File: src/rtl/rope_collision_controller_pkg.sv
// Shared types and constants for the rope collision controller.
// Holds the grab FSM states, the default rope count and the screen edge limits.
package rope_collision_controller_pkg;

    typedef enum logic [1:0] {
        FREE     = 2'd0,
        HOLDING  = 2'd1,
        COOLDOWN = 2'd2
    } rope_state_e;

    localparam int          ROPES_DEFAULT       = 6;
    localparam logic [10:0] LEFT_LIMIT_DEFAULT  = 11'd8;
    localparam logic [10:0] RIGHT_LIMIT_DEFAULT = 11'd631;

    // Bits needed to hold a frame counter that counts down from max_val.
    function automatic int cnt_width(input int max_val);
        return (max_val < 2) ? 1 : $clog2(max_val + 1);
    endfunction

endpackage

File: src/rtl/rope_edge_tracker.sv
// Per-rope screen-edge tracker: accumulates edge hits over a frame and emits a
// one-cycle direction toggle after the frame boundary, then holds off for a few frames.
module rope_edge_tracker
    import rope_collision_controller_pkg::*;
#(
    parameter int TOGGLE_HOLDOFF = 3
) (
    input  logic clk_i,
    input  logic reset_i,
    input  logic sof_i,
    input  logic edge_i,
    output logic toggle_o
);

    localparam int HW = cnt_width(TOGGLE_HOLDOFF);

    logic          edge_acc_q, edge_acc_d;
    logic [HW-1:0] holdoff_q, holdoff_d;
    logic          toggle_q, toggle_d;

    // The accumulator value at the boundary is the frame's latched edge result;
    // an edge in the boundary cycle itself starts the new frame.
    always_comb begin
        edge_acc_d = edge_acc_q | edge_i;
        holdoff_d  = holdoff_q;
        toggle_d   = 1'b0;
        if (sof_i) begin
            edge_acc_d = edge_i;
            if (holdoff_q != '0) begin
                holdoff_d = holdoff_q - HW'(1);
            end else if (edge_acc_q) begin
                toggle_d  = 1'b1;
                holdoff_d = HW'(TOGGLE_HOLDOFF);
            end
        end
    end

    always_ff @(posedge clk_i) begin
        if (reset_i) begin
            edge_acc_q <= 1'b0;
            holdoff_q  <= '0;
            toggle_q   <= 1'b0;
        end else begin
            edge_acc_q <= edge_acc_d;
            holdoff_q  <= holdoff_d;
            toggle_q   <= toggle_d;
        end
    end

    assign toggle_o = toggle_q;

endmodule

File: src/rtl/rope_collision_controller.sv
// Monkey/rope collision controller: accumulates per-frame overlaps, runs the
// FREE/HOLDING/COOLDOWN grab FSM at each frame boundary and drives rope direction toggles.
module rope_collision_controller
    import rope_collision_controller_pkg::*;
#(
    parameter int          ROPES           = ROPES_DEFAULT,
    parameter logic [10:0] LEFT_LIMIT      = LEFT_LIMIT_DEFAULT,
    parameter logic [10:0] RIGHT_LIMIT     = RIGHT_LIMIT_DEFAULT,
    parameter int          TOGGLE_HOLDOFF  = 3,
    parameter int          COOLDOWN_FRAMES = 8
) (
    input  logic                  clk,
    input  logic                  reset,
    input  logic                  startOfFrame,
    input  logic [10:0]           pixelX,
    input  logic [10:0]           pixelY,
    input  logic [ROPES-1:0]      ropeDR,
    input  logic                  monkeyDR,
    input  logic [ROPES-1:0][31:0] SIGNED_SPEEDS,
    input  logic                  jumpReq,
    output logic [ROPES-1:0]      dirToggle,
    output logic [ROPES-1:0]      monkeyCollision,
    output logic                  grabbing,
    output logic [2:0]            grabbedIdx,
    output logic [31:0]           monkeySpeed,
    output rope_state_e           dbg_state
);

    localparam int CW = cnt_width(COOLDOWN_FRAMES);

    logic unused_pixel_y;
    assign unused_pixel_y = ^pixelY;

    logic at_edge;
    assign at_edge = (pixelX <= LEFT_LIMIT) || (pixelX >= RIGHT_LIMIT);

    for (genvar g = 0; g < ROPES; g++) begin : g_edge
        rope_edge_tracker #(
            .TOGGLE_HOLDOFF(TOGGLE_HOLDOFF)
        ) u_edge (
            .clk_i   (clk),
            .reset_i (reset),
            .sof_i   (startOfFrame),
            .edge_i  (ropeDR[g] & at_edge),
            .toggle_o(dirToggle[g])
        );
    end

    rope_state_e      state_q, state_d;
    logic [ROPES-1:0] hit_now;
    logic [ROPES-1:0] hit_acc_q, hit_acc_d;
    logic [2:0]       idx_q, idx_d;
    logic             miss_q, miss_d;
    logic [CW-1:0]    cool_q, cool_d;
    logic [ROPES-1:0] coll_q, coll_d;
    logic             grab_q, grab_d;
    logic [31:0]      speed_q, speed_d;
    logic [2:0]       low_idx;
    logic             held_hit;

    assign hit_now = ropeDR & {ROPES{monkeyDR}};

    always_comb begin
        low_idx  = '0;
        held_hit = 1'b0;
        for (int i = ROPES - 1; i >= 0; i--) begin
            if (hit_acc_q[i]) low_idx = 3'(i);
        end
        for (int i = 0; i < ROPES; i++) begin
            if (idx_q == 3'(i)) held_hit = hit_acc_q[i];
        end
    end

    // The FSM steps only on the boundary cycle, consuming the just-ended frame's hits.
    always_comb begin
        state_d   = state_q;
        idx_d     = idx_q;
        miss_d    = miss_q;
        cool_d    = cool_q;
        coll_d    = coll_q;
        grab_d    = grab_q;
        speed_d   = speed_q;
        hit_acc_d = hit_acc_q | hit_now;
        if (startOfFrame) begin
            hit_acc_d = hit_now;
            case (state_q)
                FREE: begin
                    if (|hit_acc_q) begin
                        state_d = HOLDING;
                        idx_d   = low_idx;
                        miss_d  = 1'b0;
                    end
                end
                HOLDING: begin
                    if (jumpReq || (!held_hit && miss_q)) begin
                        state_d = COOLDOWN;
                        cool_d  = CW'(COOLDOWN_FRAMES);
                        miss_d  = 1'b0;
                    end else begin
                        miss_d = !held_hit;
                    end
                end
                COOLDOWN: begin
                    if (cool_q <= CW'(1)) begin
                        state_d = FREE;
                        cool_d  = '0;
                    end else begin
                        cool_d = cool_q - CW'(1);
                    end
                end
                default: state_d = FREE;
            endcase
            grab_d  = (state_d == HOLDING);
            coll_d  = '0;
            speed_d = '0;
            if (state_d == HOLDING) begin
                for (int i = 0; i < ROPES; i++) begin
                    if (idx_d == 3'(i)) begin
                        coll_d[i] = 1'b1;
                        speed_d   = SIGNED_SPEEDS[i];
                    end
                end
            end
        end
    end

    always_ff @(posedge clk) begin
        if (reset) begin
            state_q   <= FREE;
            hit_acc_q <= '0;
            idx_q     <= '0;
            miss_q    <= 1'b0;
            cool_q    <= '0;
            coll_q    <= '0;
            grab_q    <= 1'b0;
            speed_q   <= '0;
        end else begin
            state_q   <= state_d;
            hit_acc_q <= hit_acc_d;
            idx_q     <= idx_d;
            miss_q    <= miss_d;
            cool_q    <= cool_d;
            coll_q    <= coll_d;
            grab_q    <= grab_d;
            speed_q   <= speed_d;
        end
    end

    assign monkeyCollision = coll_q;
    assign grabbing        = grab_q;
    assign grabbedIdx      = idx_q;
    assign monkeySpeed     = speed_q;
    assign dbg_state       = state_q;

endmodule

File: config.mk
export PLATFORM = ihp-sg13g2
export DESIGN_NAME = rope_collision_controller
export DESIGN_NICKNAME = d
export VERILOG_FILES = /design/src/rtl/rope_collision_controller_pkg.sv /design/src/rtl/rope_edge_tracker.sv /design/src/rtl/rope_collision_controller.sv
export SDC_FILE = /design/constraint.sdc
export NUM_CORES = 1
export LEC_CHECK = 0
export BUFFER_PORTS_ARGS = -buffer_cell sg13g2_buf_1
export CORE_MARGIN = 24
export CORE_UTILIZATION = 40
export DETAILED_ROUTE_END_ITERATION = 16
export PLACE_DENSITY_LB_ADDON = 0.15
export SYNTH_ARGS = -nofsm -noshare
export SYNTH_HDL_FRONTEND = slang
export SYNTH_SLANG_ARGS = --single-unit
File: constraint.sdc
create_clock -name clk -period 4 [get_ports clk]
set_clock_uncertainty 0.2 [all_clocks]
set_input_delay 0.8 -clock clk [delete_from_list [all_inputs] [get_ports clk]]
set_output_delay 0.8 -clock clk [all_outputs]
set_load 0.005 [all_outputs]
# Word-level counts from Yosys, hierarchy flattened
# Cells that the tools add are included.
# word_totals
register_bits	79
inputBits	225
out_inout_bits	50
word_cells	167
# op_classes
addsub	7
n_lt_le_gt_ge	3
n_eq_ne	15
muxes	65
bitwise_logic	15
n_reduce_logical	36
# op_table
operator	count
32-bit 2-to-1 mux	7
2-bit 2-to-1 mux	16
2-bit nonzero test	14
3-bit 2-to-1 mux	9
1-bit 2-to-1 mux	26
3-bit OR reduction	6
3-bit by 2-bit == test with 1-bit output (second input constant)	4
3-bit == test (second input constant)	4
6-bit 2-to-1 mux	2
2-bit AND reduction	6
2-bit by 1-bit subtractor with 2-bit output (second input constant)	6
11-bit by 10-bit greater-or-equal comparator with 1-bit output (second input constant)	1
11-bit by 4-bit <= comparator with 1-bit output (second input constant)	1
4-bit 2-to-1 mux	2
4-bit one-hot mux with 2 select lines	1
1-bit AND	6
6-bit AND	1
3-bit by 1-bit == test with 1-bit output (second input constant)	2
3-bit logical NOT	2
1-bit bitwise OR	6
6-bit bitwise OR	1
2-bit one-hot mux with 3 select lines	1
3-bit AND reduction	2
6-bit OR reduction	1
other kinds (11)	14

# Longest topological paths before layout
# Gate-level depths: netlist of run 1.
# depth
ltp_word	17
ltp_mapped	13
mapped_depth_nobuf	7

# Cells and area by module
# From an unflattened synthesis of run 1, not the netlist that was laid out.
# hier_totals
cells_unflattened	604
area_unflattened_um2	9603.6
# modules_own_cells
module	instances	cells_per_inst	area_each_um2	seq_area_each_um2
rope_collision_controller	1	508	7796.4	2645.4
rope_edge_tracker	6	16	301.2	196.0

# Worst setup path before layout of run 1
# OpenSTA, ideal clock, no wires.
# synth_timing
path_kind	input port to flip-flop
start	input jumpReq
end	register speed_q[2] (netlist: monkeySpeed[2])
setup_ps	138
arrival_ps	1497
t_required_ps	3662
setup_slack_ps	2165
stages	6
n_path_buf	2
cell_sequence	or2_1 o21ai_1 nand2_2 buf_8 buf_8 a221oi_1
# synth_between
elab_chain_len	6
# synth_rtl
element	line	rtl
from (decl)	rope_collision_controller.sv:20	input logic jumpReq,
1-bit logical OR	rope_collision_controller.sv:95	if (jumpReq || (!held_hit && miss_q)) begin
2-bit 2-to-1 mux	rope_collision_controller.sv:95	
2-bit one-hot mux with 3 select lines	rope_collision_controller.sv:86	case (state_q)
2-bit 2-to-1 mux	rope_collision_controller.sv:84	if (startOfFrame) begin
2-bit by 1-bit == test with 1-bit output	rope_collision_controller.sv:116	if (state_d == HOLDING) begin
32-bit 2-to-1 mux	rope_collision_controller.sv:116	
to (signal assigned)	rope_collision_controller.sv:145	speed_q <= speed_d;
to (decl)	rope_collision_controller.sv:57	logic [31:0] speed_q, speed_d;
# No other way between the ends. The select of a mux whose other input is x is not followed.
# A chain may end at the register's enable or synchronous reset.

# Final worst setup path of run 1
# layout_timing
start	register hit_acc_q[3]
end	register speed_q[20] (netlist: monkeySpeed[20])
# layout_between
elab_chain_len	15
word_cells_on_any_way	32
cone_classes	eq/ne (6); mux (21); reduce/logical (5)
# layout_rtl
element	line	rtl
from (decl)	rope_collision_controller.sv:51	logic [ROPES-1:0] hit_acc_q, hit_acc_d;
from (signal assigned)	rope_collision_controller.sv:139	hit_acc_q <= hit_acc_d;
3-bit 2-to-1 mux (4 in series)	rope_collision_controller.sv:67	if (hit_acc_q[i]) low_idx = 3'(i);
3-bit 2-to-1 mux	rope_collision_controller.sv:88	if (|hit_acc_q) begin
3-bit 2-to-1 mux	rope_collision_controller.sv:86	
3-bit 2-to-1 mux	rope_collision_controller.sv:84	
3-bit logical NOT	rope_collision_controller.sv:118	if (idx_d == 3'(i)) begin
32-bit 2-to-1 mux (6 in series)	rope_collision_controller.sv:118	
32-bit 2-to-1 mux *	rope_collision_controller.sv:116	
# Mark *: on every way between the ends. The rest lies on a longest branch, timed or not. The select of a mux whose other input is x is not followed.

==> results.yml, run 1 <==
layout:
  regArea_mm2: 0.003821
  multi_input_area_mm2: 0.004922
  fin_nets: 1158
  num-fill-cells: 1375
  finalNonFillerCells: 933
  fin_area_mm2: 0.01244
  n_antenna_cell: 0
  area_delta_synth_final_pct: 27.97
  drive_above_1_share_pct: 3.323
clocking:
  htreeDepth: 4
  cts_buffers: 17
  postCtsSetupBuffers: 0
  cts_hold_buf: 0
  clock_latency_ns: 0.29
  cts.sinks: 78
  cts.repair.resized: 0
  cts_tree: "done"
  root_buffer: "buf_8"
  clockBufferDepth: 2
  clk_pin_slew_ns: 0.03
global_route:
  track_usage_pct: 9.306
  grt_pass1_vias: 5712
  grt_overflow: 0
  antenna_found_initial: 0
  grt_max_degree: 17
  grt_pass1_wl_mm: 43.14
floorplan:
  io_pins: 275
  nWellTaps: 0
  initial_core_util_pct: 41.33
  num_rows: 40
  core_area_mm2: 0.02351
  die-width_um: 203.9
  die_h_um: 203.9
  dieArea_mm2: 0.04156
detailed_routing:
  drc: 0
  drt-pass1-iter-count: 4
  viasPerCell: 5.788
  totalWireLength_mm: 29.30
  first_iter_violations: 218
  via_count: 5400
  wl_per_cell_um: 31.40
  drtAntennaViolNets: 0
sta:
  rsz0062_at_grt: "false"
  drv_slew: 0
  drv_fanout: 1
  fin_crit_sh_pct: 59.72
  setup_viol: 0
  fmax_ghz: 0.4186
  holdWs_ns: 0.08428
  slew_headroom_pct: 78.36
  hold_viol: 0
  fin_setup_tns_ns: 0
  period_needed_ns: 2.389
  worst_pin_slew_ns: 0.5426
power_and_ir_drop:
  ir_worst_vdd_v: 0.006291
  p_int_w: 0.001931
  pwr-share-clk_pct: 34.9
  p_comb_share_pct: 18.3
  p_seq_share_pct: 46.7
  netSwitchingFraction_pct: 21.14
  powerDensity_mw_per_mm2: 197.0
  p_switching_w: 0.0005179
  p_leak_nw: 751.0
run_status:
  violations: "fanout limit"
  status: "complete, but fails checks"
worst_hold_path:
  min_path_type: "register to register"
synth:
  ys_seq_elements: 78
  ys_seq_area_share_pct: 39.33
  synth_cell_types: 37
  yosys_warnings: 1
  syn_avg_cell_area_um2: 16.67
  syn_area_mm2: 0.009718
  synth_area_leaders: "dfrbpq_1 39%, mux2_1 9.7%, a22oi_1 8.3%"
  synth.largest_area_cell: "dfrbpq_1"
  synth.top_cell.area_share_pct: 39.33
  synth_ff_type: "dfrbpq_1"
  netlist_instances: 583
flow_run:
  maxCapViolCount: 0
placed_design:
  placed_cell_area_mm2: 0.01168
  hpwl_mm: 25.43
  gp_congestion: 0.6148
  dpl.cell_count: 914
  port_buffers: 263
critical_path:
  worstPathArrival_ns: 2.34
  critPathKind: "register to register"
  worstPathRequired_ns: 3.95
  r2r_slack_ns: 1.61
  path_max_fanout: 8
  cp-start-kind: "register"
  end_kind: "register"
[Yosys cell counts (all sizes together) (6+ instances only)]
| cell type | number |
|---|---|
| a22oi | 74 |
| a21o | 11 |
| and2 | 15 |
| nand3b | 9 |
| nor2b | 6 |
| nor4 | 9 |
| a221oi | 24 |
| buf | 59 |
| dfrbpq | 78 |
| nor2 | 55 |
| mux2 | 52 |
| inv | 16 |
| a21oi | 33 |
| o21ai | 33 |
| nand2b | 10 |
| nand2 | 66 |
| mux4 | 12 |
[per-layer routing]
layer,routed length [µm],share of wire (%),GRT usage [%]
Metal3,13330,45,15.16
Metal4,609,2.1,0.07382
Metal2,15360,52,22.80
Metal5,0,0,0
[registers in the layout (all words and copies together), names as in the netlist]
signal,count
grabbedIdx,3
g_edge.u_edge.toggle_o,6
miss_q,1
hit_acc_q,6
monkeyCollision,6
monkeySpeed,32
g_edge.u_edge.edge_acc_q,6
cool_q,4
g_edge.u_edge.holdoff_q,12
grabbing,1
dbg_state,1
[stage by stage]
stage          total power (W)  util [%]  setup WS [ns]
5_1_grt               0.002544     52.89          1.425
2_1_floorplan         0.001504         -          2.165
4_1_cts               0.002465     52.89          1.594
6_report              0.002450     52.89          1.611
3_5_place_dp          0.001602     49.65          1.599
3_3_place_gp          0.001590     49.65          1.643
[cell families (layout without fill, tap and decap cells)]
group           after synthesis  count (layout)  share of synthesized area (%)
simple gates                189             189                          16.66
other cells                   1              78                        0.07470
buf+inv                      76             349                          9.954
flops                        78              78                          39.33
mux                          64              64                          14.42
compound gates              175             175                          19.56
[power by group through the flow]
stage,clock network [W],registers [W],logic (W)
after global routing,0.000902,0.00115,0.000494
after global placement,0,0.00115,0.000439
after CTS,0.000870,0.00114,0.000450
final,0.000856,0.00114,0.000449
after detailed placement,0,0.00115,0.000448
after floorplan,0,0.00115,0.000357
[layout make-up]
type	instances	share of cell area [%]
Clock buffer	17	6.026
Clock inverter	2	0.08754
Inverter	16	0.7003
Multi-Input combinational cell	428	39.58
Sequential cell	78	30.73
Tie cell	78	4.552
Timing Repair Buffer	314	18.33
[cell usage in the layout, fill, tap and decap left out, drive strengths merged]
master	n
buf	331
dfrbpq	78
tiehi	78
a22oi	74
nand2	66
nor2	55
mux2	52
o21ai	33
a21oi	33
a221oi	24
inv	18
and2	15
mux4	12
a21o	11
nand2b	10
nand3b	9
nor4	9
nor2b	6
nand3	5
nor3	5
or2	3
or3	3
and3	2
nand4	1
[worst max-delay path, stage by stage (launching register included)]
cell	delay [ns]
dfrbpq_1	0.22
nor4_2	0.24
a21o_1	0.23
nand2_2	0.12
nand2_2	0.13
buf_1	0.24
buf_1	0.27
buf_1	0.25
mux4_1	0.16
nand2_1	0.06
a221oi_1	0.12
[final timing paths]
path | endpoint | depth (start not counted) | startpoint
min | monkeySpeed[14]$_SDFFE_PP0P_ | 2 | monkeySpeed[14]$_SDFFE_PP0P_
max | monkeySpeed[20]$_SDFFE_PP0P_ | 10 | hit_acc_q[3]$_SDFF_PP0_
max reg2reg | monkeySpeed[20]$_SDFFE_PP0P_ | 10 | hit_acc_q[3]$_SDFF_PP0_
min reg2reg | monkeySpeed[14]$_SDFFE_PP0P_ | 2 | monkeySpeed[14]$_SDFFE_PP0P_
(Power assumes the default switching activity.)
==> run 2, diff against run 1 <==
Clock period 4 ns to 2.1 ns, I/O delays scaled along.
==> run 2 against run 1 <==
Effect of this change: the flow still finishes with violations (fanout limit); combinational power is 96% higher; worst hold slack is essentially flat; highest routed layer unchanged; critical path type unchanged; cell count is 1.7% higher; largest power group unchanged; maximum frequency increased by 24%.
==> results.yml, run 2 (synthesis gave the netlist of run 1 again) <==
critical_path:
  cp-start-kind: "register"
  cp_common_cell: "a221oi_1"
  critical_path.cell_chain: "mux4_1 -> a221oi_1 -> o21ai_1 -> nand2b_1 -> buf_2 -> a221oi_1 -> a21o_1"
  r2r_end: "monkeySpeed[23]$_SDFFE_PP0P_"
  path_max_fanout: 8
  worstPathRequired_ns: 2.08
  worstPathArrival_ns: 1.90
  critPathCapture: "monkeySpeed[23]$_SDFFE_PP0P_"
  timing.rr.start: "grabbedIdx[0]$_SDFFE_PP0P_"
  critical_path.slowest_cell: "mux4_1"
  critPathKind: "register to register"
  ff2ff_path_depth: 7
  slowest_delay_ns: 0.29
  r2r_slack_ns: 0.18
  end_kind: "register"
  worstSetupStartpoint: "grabbedIdx[0]$_SDFFE_PP0P_"
power_and_ir_drop:
  p_leak_nw: 742.0
  ir_worst_vdd_v: 0.01177
  pwr-share-clk_pct: 34.8
  p_switching_w: 0.0009911
  p_comb_share_pct: 18.8
  netSwitchingFraction_pct: 21.11
  powerDensity_mw_per_mm2: 372.2
  p_int_w: 0.003703
  p_seq_share_pct: 46.4
worst_hold_path:
  min_path_type: "register to register"
  worstHoldStart: "monkeySpeed[5]$_SDFFE_PP0P_"
global_route:
  antenna_found_initial: 0
  grt_pass1_vias: 5817
  grt_pass1_wl_mm: 43.41
  track_usage_pct: 9.462
  grt_max_degree: 17
  grt_overflow: 0
layout:
  fin_nets: 1174
  area_delta_synth_final_pct: 29.80
  drive_above_1_share_pct: 4.531
  finish.utilization_pct: 53.64
  fin_area_mm2: 0.01261
  n_antenna_cell: 0
  layout_common_cells: "318 x buf_1, 78 x dfrbpq_1, 78 x tiehi, 74 x a22oi_1, 63 x nand2_1"
  largest_reg_flops: 32
  layout_commonest_cell: "buf_1"
clocking:
  clock_latency_ns: 0.30
  cts.repair.resized: 0
  htreeDepth: 4
  cts_hold_buf: 0
  cts_tree: "done"
  cts.sinks: 78
  postCtsSetupBuffers: 0
  clk_pin_slew_ns: 0.03
  root_buffer: "buf_8"
  clockBufferDepth: 2
  cts_buffers: 17
sta:
  drv_slew: 0
  holdWs_ns: 0.08413
  setup_viol: 0
  hold_viol: 0
  fin_setup_tns_ns: 0
  worst_pin_slew_ns: 0.3089
  slew_headroom_pct: 87.68
  period_needed_ns: 1.923
  rsz0062_at_grt: "false"
  fin_crit_sh_pct: 91.59
  fmax_ghz: 0.5199
  drv_fanout: 1
detailed_routing:
  via_count: 5470
  wl_per_cell_um: 31.20
  viasPerCell: 5.764
  first_iter_violations: 360
  drtAntennaViolNets: 0
  drt-pass1-iter-count: 4
  totalWireLength_mm: 29.61
  drc: 0
floorplan:
  die-width_um: 203.9
  num_rows: 40
  core_area_mm2: 0.02351
  dieArea_mm2: 0.04156
  die_h_um: 203.9
  initial_core_util_pct: 41.33
  nWellTaps: 0
  io_pins: 275
placed_design:
  placed_cell_area_mm2: 0.01185
  port_buffers: 263
  hpwl_mm: 25.62
  gp_congestion: 0.6128
flow_run:
  maxCapViolCount: 0
run_status:
  status: "complete, but fails checks"
  violations: "fanout limit"
## run 2: cell types whose count changed in the layout (fill, tap and decap cells not counted)
cell   delta
buf_8     +2
buf_1     +4
buf_4     +2
buf_2     +8
## run 2: worst max-delay path, delay by kind of cell (launching register included)
family / cells / cell delay [ns]
compound gates: 4 / 0.61
buf+inv: 1 / 0.18
flops: 1 / 0.28
mux: 1 / 0.29
simple gates: 1 / 0.24
## run 2: power groups by stage
stage	clock network, W	registers, W	logic, W
after global placement	0	0.00219	0.000863
after floorplan	0	0.00218	0.000681
after CTS	0.00167	0.00218	0.000883
final	0.00163	0.00218	0.000880
after detailed placement	0	0.00220	0.000880
after global routing	0.00173	0.00219	0.000967
## run 2: worst min path at each step
stage | to | slack, ns | depth (start not counted)
after CTS | monkeySpeed[5]$_SDFFE_PP0P_ | 0.09 | 2
final | monkeySpeed[5]$_SDFFE_PP0P_ | 0.08 | 2
after global routing | monkeySpeed[7]$_SDFFE_PP0P_ | 0.1 | 2
after floorplan | g_edge[0].u_edge.toggle_o$_SDFF_PP0_ | 0.07 | 1
after detailed placement | monkeySpeed[5]$_SDFFE_PP0P_ | 0.08 | 2
after global placement | monkeySpeed[22]$_SDFFE_PP0P_ | 0.07 | 2
## run 2: layout make-up
cell class | instances | area, µm²
clock buffers | 17 | 749.3
clock inverters | 2 | 10.89
fillers | 1362 | 10900
inverters | 16 | 87.09
multi-input cells | 428 | 4922
flip-flops and latches | 78 | 3821
tie cells | 78 | 566.1
repair buffers | 330 | 2457
## run 2: through the flow
stage,setup WS (ns),total power (W),cells
CTS,0.1588,0.004729,949
detailed placement,0.1679,0.003077,930
global placement,0.2492,0.003054,930
floorplan,0.4666,0.002865,660
finish,0.1765,0.004695,949
global route,0.02115,0.004885,949
## run 2: metal layers
| metal | wire (µm) | vias up | global-route usage [%] |
|---|---|---|---|
| Metal5 | 0 | - | 0 |
| Metal4 | 535 | 0 | 0.1476 |
| Metal3 | 13420 | 88 | 15.26 |
| Metal2 | 15660 | 2517 | 23.30 |
| Metal1 | - | 2865 | - |
==> run 3, diff against run 2 <==
Settings changed: CELL_PAD_IN_SITES_DETAIL_PLACEMENT from default to 1, CELL_PAD_IN_SITES_GLOBAL_PLACEMENT from default to 1, CORE_MARGIN 24 to 25, CORE_UTILIZATION 40 to 34.
==> run 3 against run 2 <==
Effect of this change: the flow still finishes with violations (fanout limit); worst setup slack better by 0.0020 ns; power rose by 0.62%; routed wire length rose by 8.8%; die area is 15% higher; flip-flop and latch count stayed put.
==> results.yml, run 3 (synthesis gave the netlist of run 1 again) <==
run_status:
  status: "complete, but fails checks"
  violations: "fanout limit"
sta:
  drv_fanout: 1
  drv_slew: 0
  holdWs_ns: 0.08636
  fin_crit_sh_pct: 91.50
  fin_setup_tns_ns: 0
  period_needed_ns: 1.921
  hold_viol: 0
  worst_pin_slew_ns: 0.3743
  fmax_ghz: 0.5204
  slew_headroom_pct: 85.07
  rsz0062_at_grt: "false"
  setup_viol: 0
detailed_routing:
  drt-pass1-iter-count: 4
  first_iter_violations: 326
  via_count: 5435
  viasPerCell: 5.727
  drc: 0
  metal2Wirelength_mm: 17.52
  totalWireLength_mm: 32.21
  wl_per_cell_um: 33.94
  wl_metal3_mm: 14.00
  drtAntennaViolNets: 0
  metal4_length_um: 692
clocking:
  htreeDepth: 4
  cts.repair.resized: 0
  clockBufferDepth: 2
  cts_tree: "done"
  cts.sinks: 78
  clock_latency_ns: 0.29
  clk_pin_slew_ns: 0.03
  cts_buffers: 17
  root_buffer: "buf_8"
placed_design:
  gp_congestion: 0.6129
  hpwl_mm: 28.22
  port_buffers: 263
critical_path:
  critPathKind: "register to register"
  worstPathArrival_ns: 1.87
  path_max_fanout: 8
  worstPathRequired_ns: 2.05
  end_kind: "register"
  cp-start-kind: "register"
worst_hold_path:
  min_path_type: "register to register"
layout:
  largest_reg_flops: 32
  area_delta_synth_final_pct: 30.08
  n_antenna_cell: 0
  layout_common_cells: "313 x buf_1, 78 x dfrbpq_1, 78 x tiehi, 74 x a22oi_1, 63 x nand2_1"
  num-fill-cells: 2047
  fin_nets: 1174
  drive_above_1_share_pct: 5.058
  layout_commonest_cell: "buf_1"
  finish.utilization_pct: 45.11
floorplan:
  die_h_um: 219.1
  initial_core_util_pct: 34.68
  io_pins: 275
  num_rows: 44
  core_area_mm2: 0.02802
  nWellTaps: 0
  die-width_um: 219.1
  dieArea_mm2: 0.04799
power_and_ir_drop:
  ir_worst_vdd_v: 0.006235
  power_w: 0.004724
  p_leak_nw: 928.5
  powerDensity_mw_per_mm2: 373.7
global_route:
  grt_pass1_vias: 5946
  grt_overflow: 0
  grt_max_degree: 17
  antenna_found_initial: 0
  track_usage_pct: 8.853
  grt_pass1_wl_mm: 46.48
flow_run:
  maxCapViolCount: 0
run 3: cell types whose count changed in the layout (fill, tap and decap cells not counted):
cell | previous run | this run
buf_1 | 318 | 313
buf_2 | 8 | 13
buf_8 | 3 | 5
buf_4 | 2 | 0
run 3: final timing paths:
| check | start | end | slack [ns] | cells past startpoint |
|---|---|---|---|---|
| worst max-delay path | grabbing$_SDFFE_PP0P_ | monkeySpeed[2]$_SDFFE_PP0P_ | 0.18 | 9 |
| worst min register to register | monkeySpeed[5]$_SDFFE_PP0P_ | monkeySpeed[5]$_SDFFE_PP0P_ | 0.09 | 2 |
| worst max register to register | grabbing$_SDFFE_PP0P_ | monkeySpeed[2]$_SDFFE_PP0P_ | 0.18 | 9 |
| worst min-delay path | monkeySpeed[5]$_SDFFE_PP0P_ | monkeySpeed[5]$_SDFFE_PP0P_ | 0.09 | 2 |
run 3: timing repair:
item	4_1_cts	5_1_grt
endpoints found under the setup margin	0	8
setup buffers	0	1
hold buffers	0	0
run 3: where the power goes:
part	switching [W]	internal (W)
registers	0.0000476	0.00213
clock network	0.000490	0.00114
logic	0.000473	0.000438
total	0.00101	0.00371
run 3: worst max-delay path, stage by stage, from the launching register on:
cell and delay (ns):
dfrbpq_1 0.22, buf_1 0.14, nor2_1 0.14, nand2b_2 0.12, a221oi_1 0.16, buf_2 0.12, buf_1 0.16, buf_1 0.23
a21oi_1 0.12, a221oi_1 0.16
run 3: per-layer routing:
| metal | share of wire, % | track usage, % | vias to the layer above |
|---|---|---|---|
| Metal3 | 43 | 13.88 | 93 |
| Metal4 | 2.1 | 0.1098 | 0 |
| Metal1 | - | - | 2873 |
| Metal5 | 0 | 0 | - |
| Metal2 | 54 | 22.34 | 2469 |
run 3: per-stage QoR:
step	cells	area, µm²	worst slack [ns]
global route	949	12640	0.006960
CTS	948	12630	0.1443
detailed placement	929	11870	0.1668
floorplan	660	10280	0.4666
finish	949	12640	0.1785
global placement	929	11870	0.2277
run 3: area by class of cell:
class	count	area (µm²)	share of cell area [%]
Tie cell	78	566.1	4.478
Clock inverter	2	10.89	0.08612
Clock buffer	17	749.3	5.928
Multi-Input combinational cell	428	4922	38.94
Sequential cell	78	3821	30.23
Timing Repair Buffer	330	2484	19.65
Inverter	16	87.09	0.6890
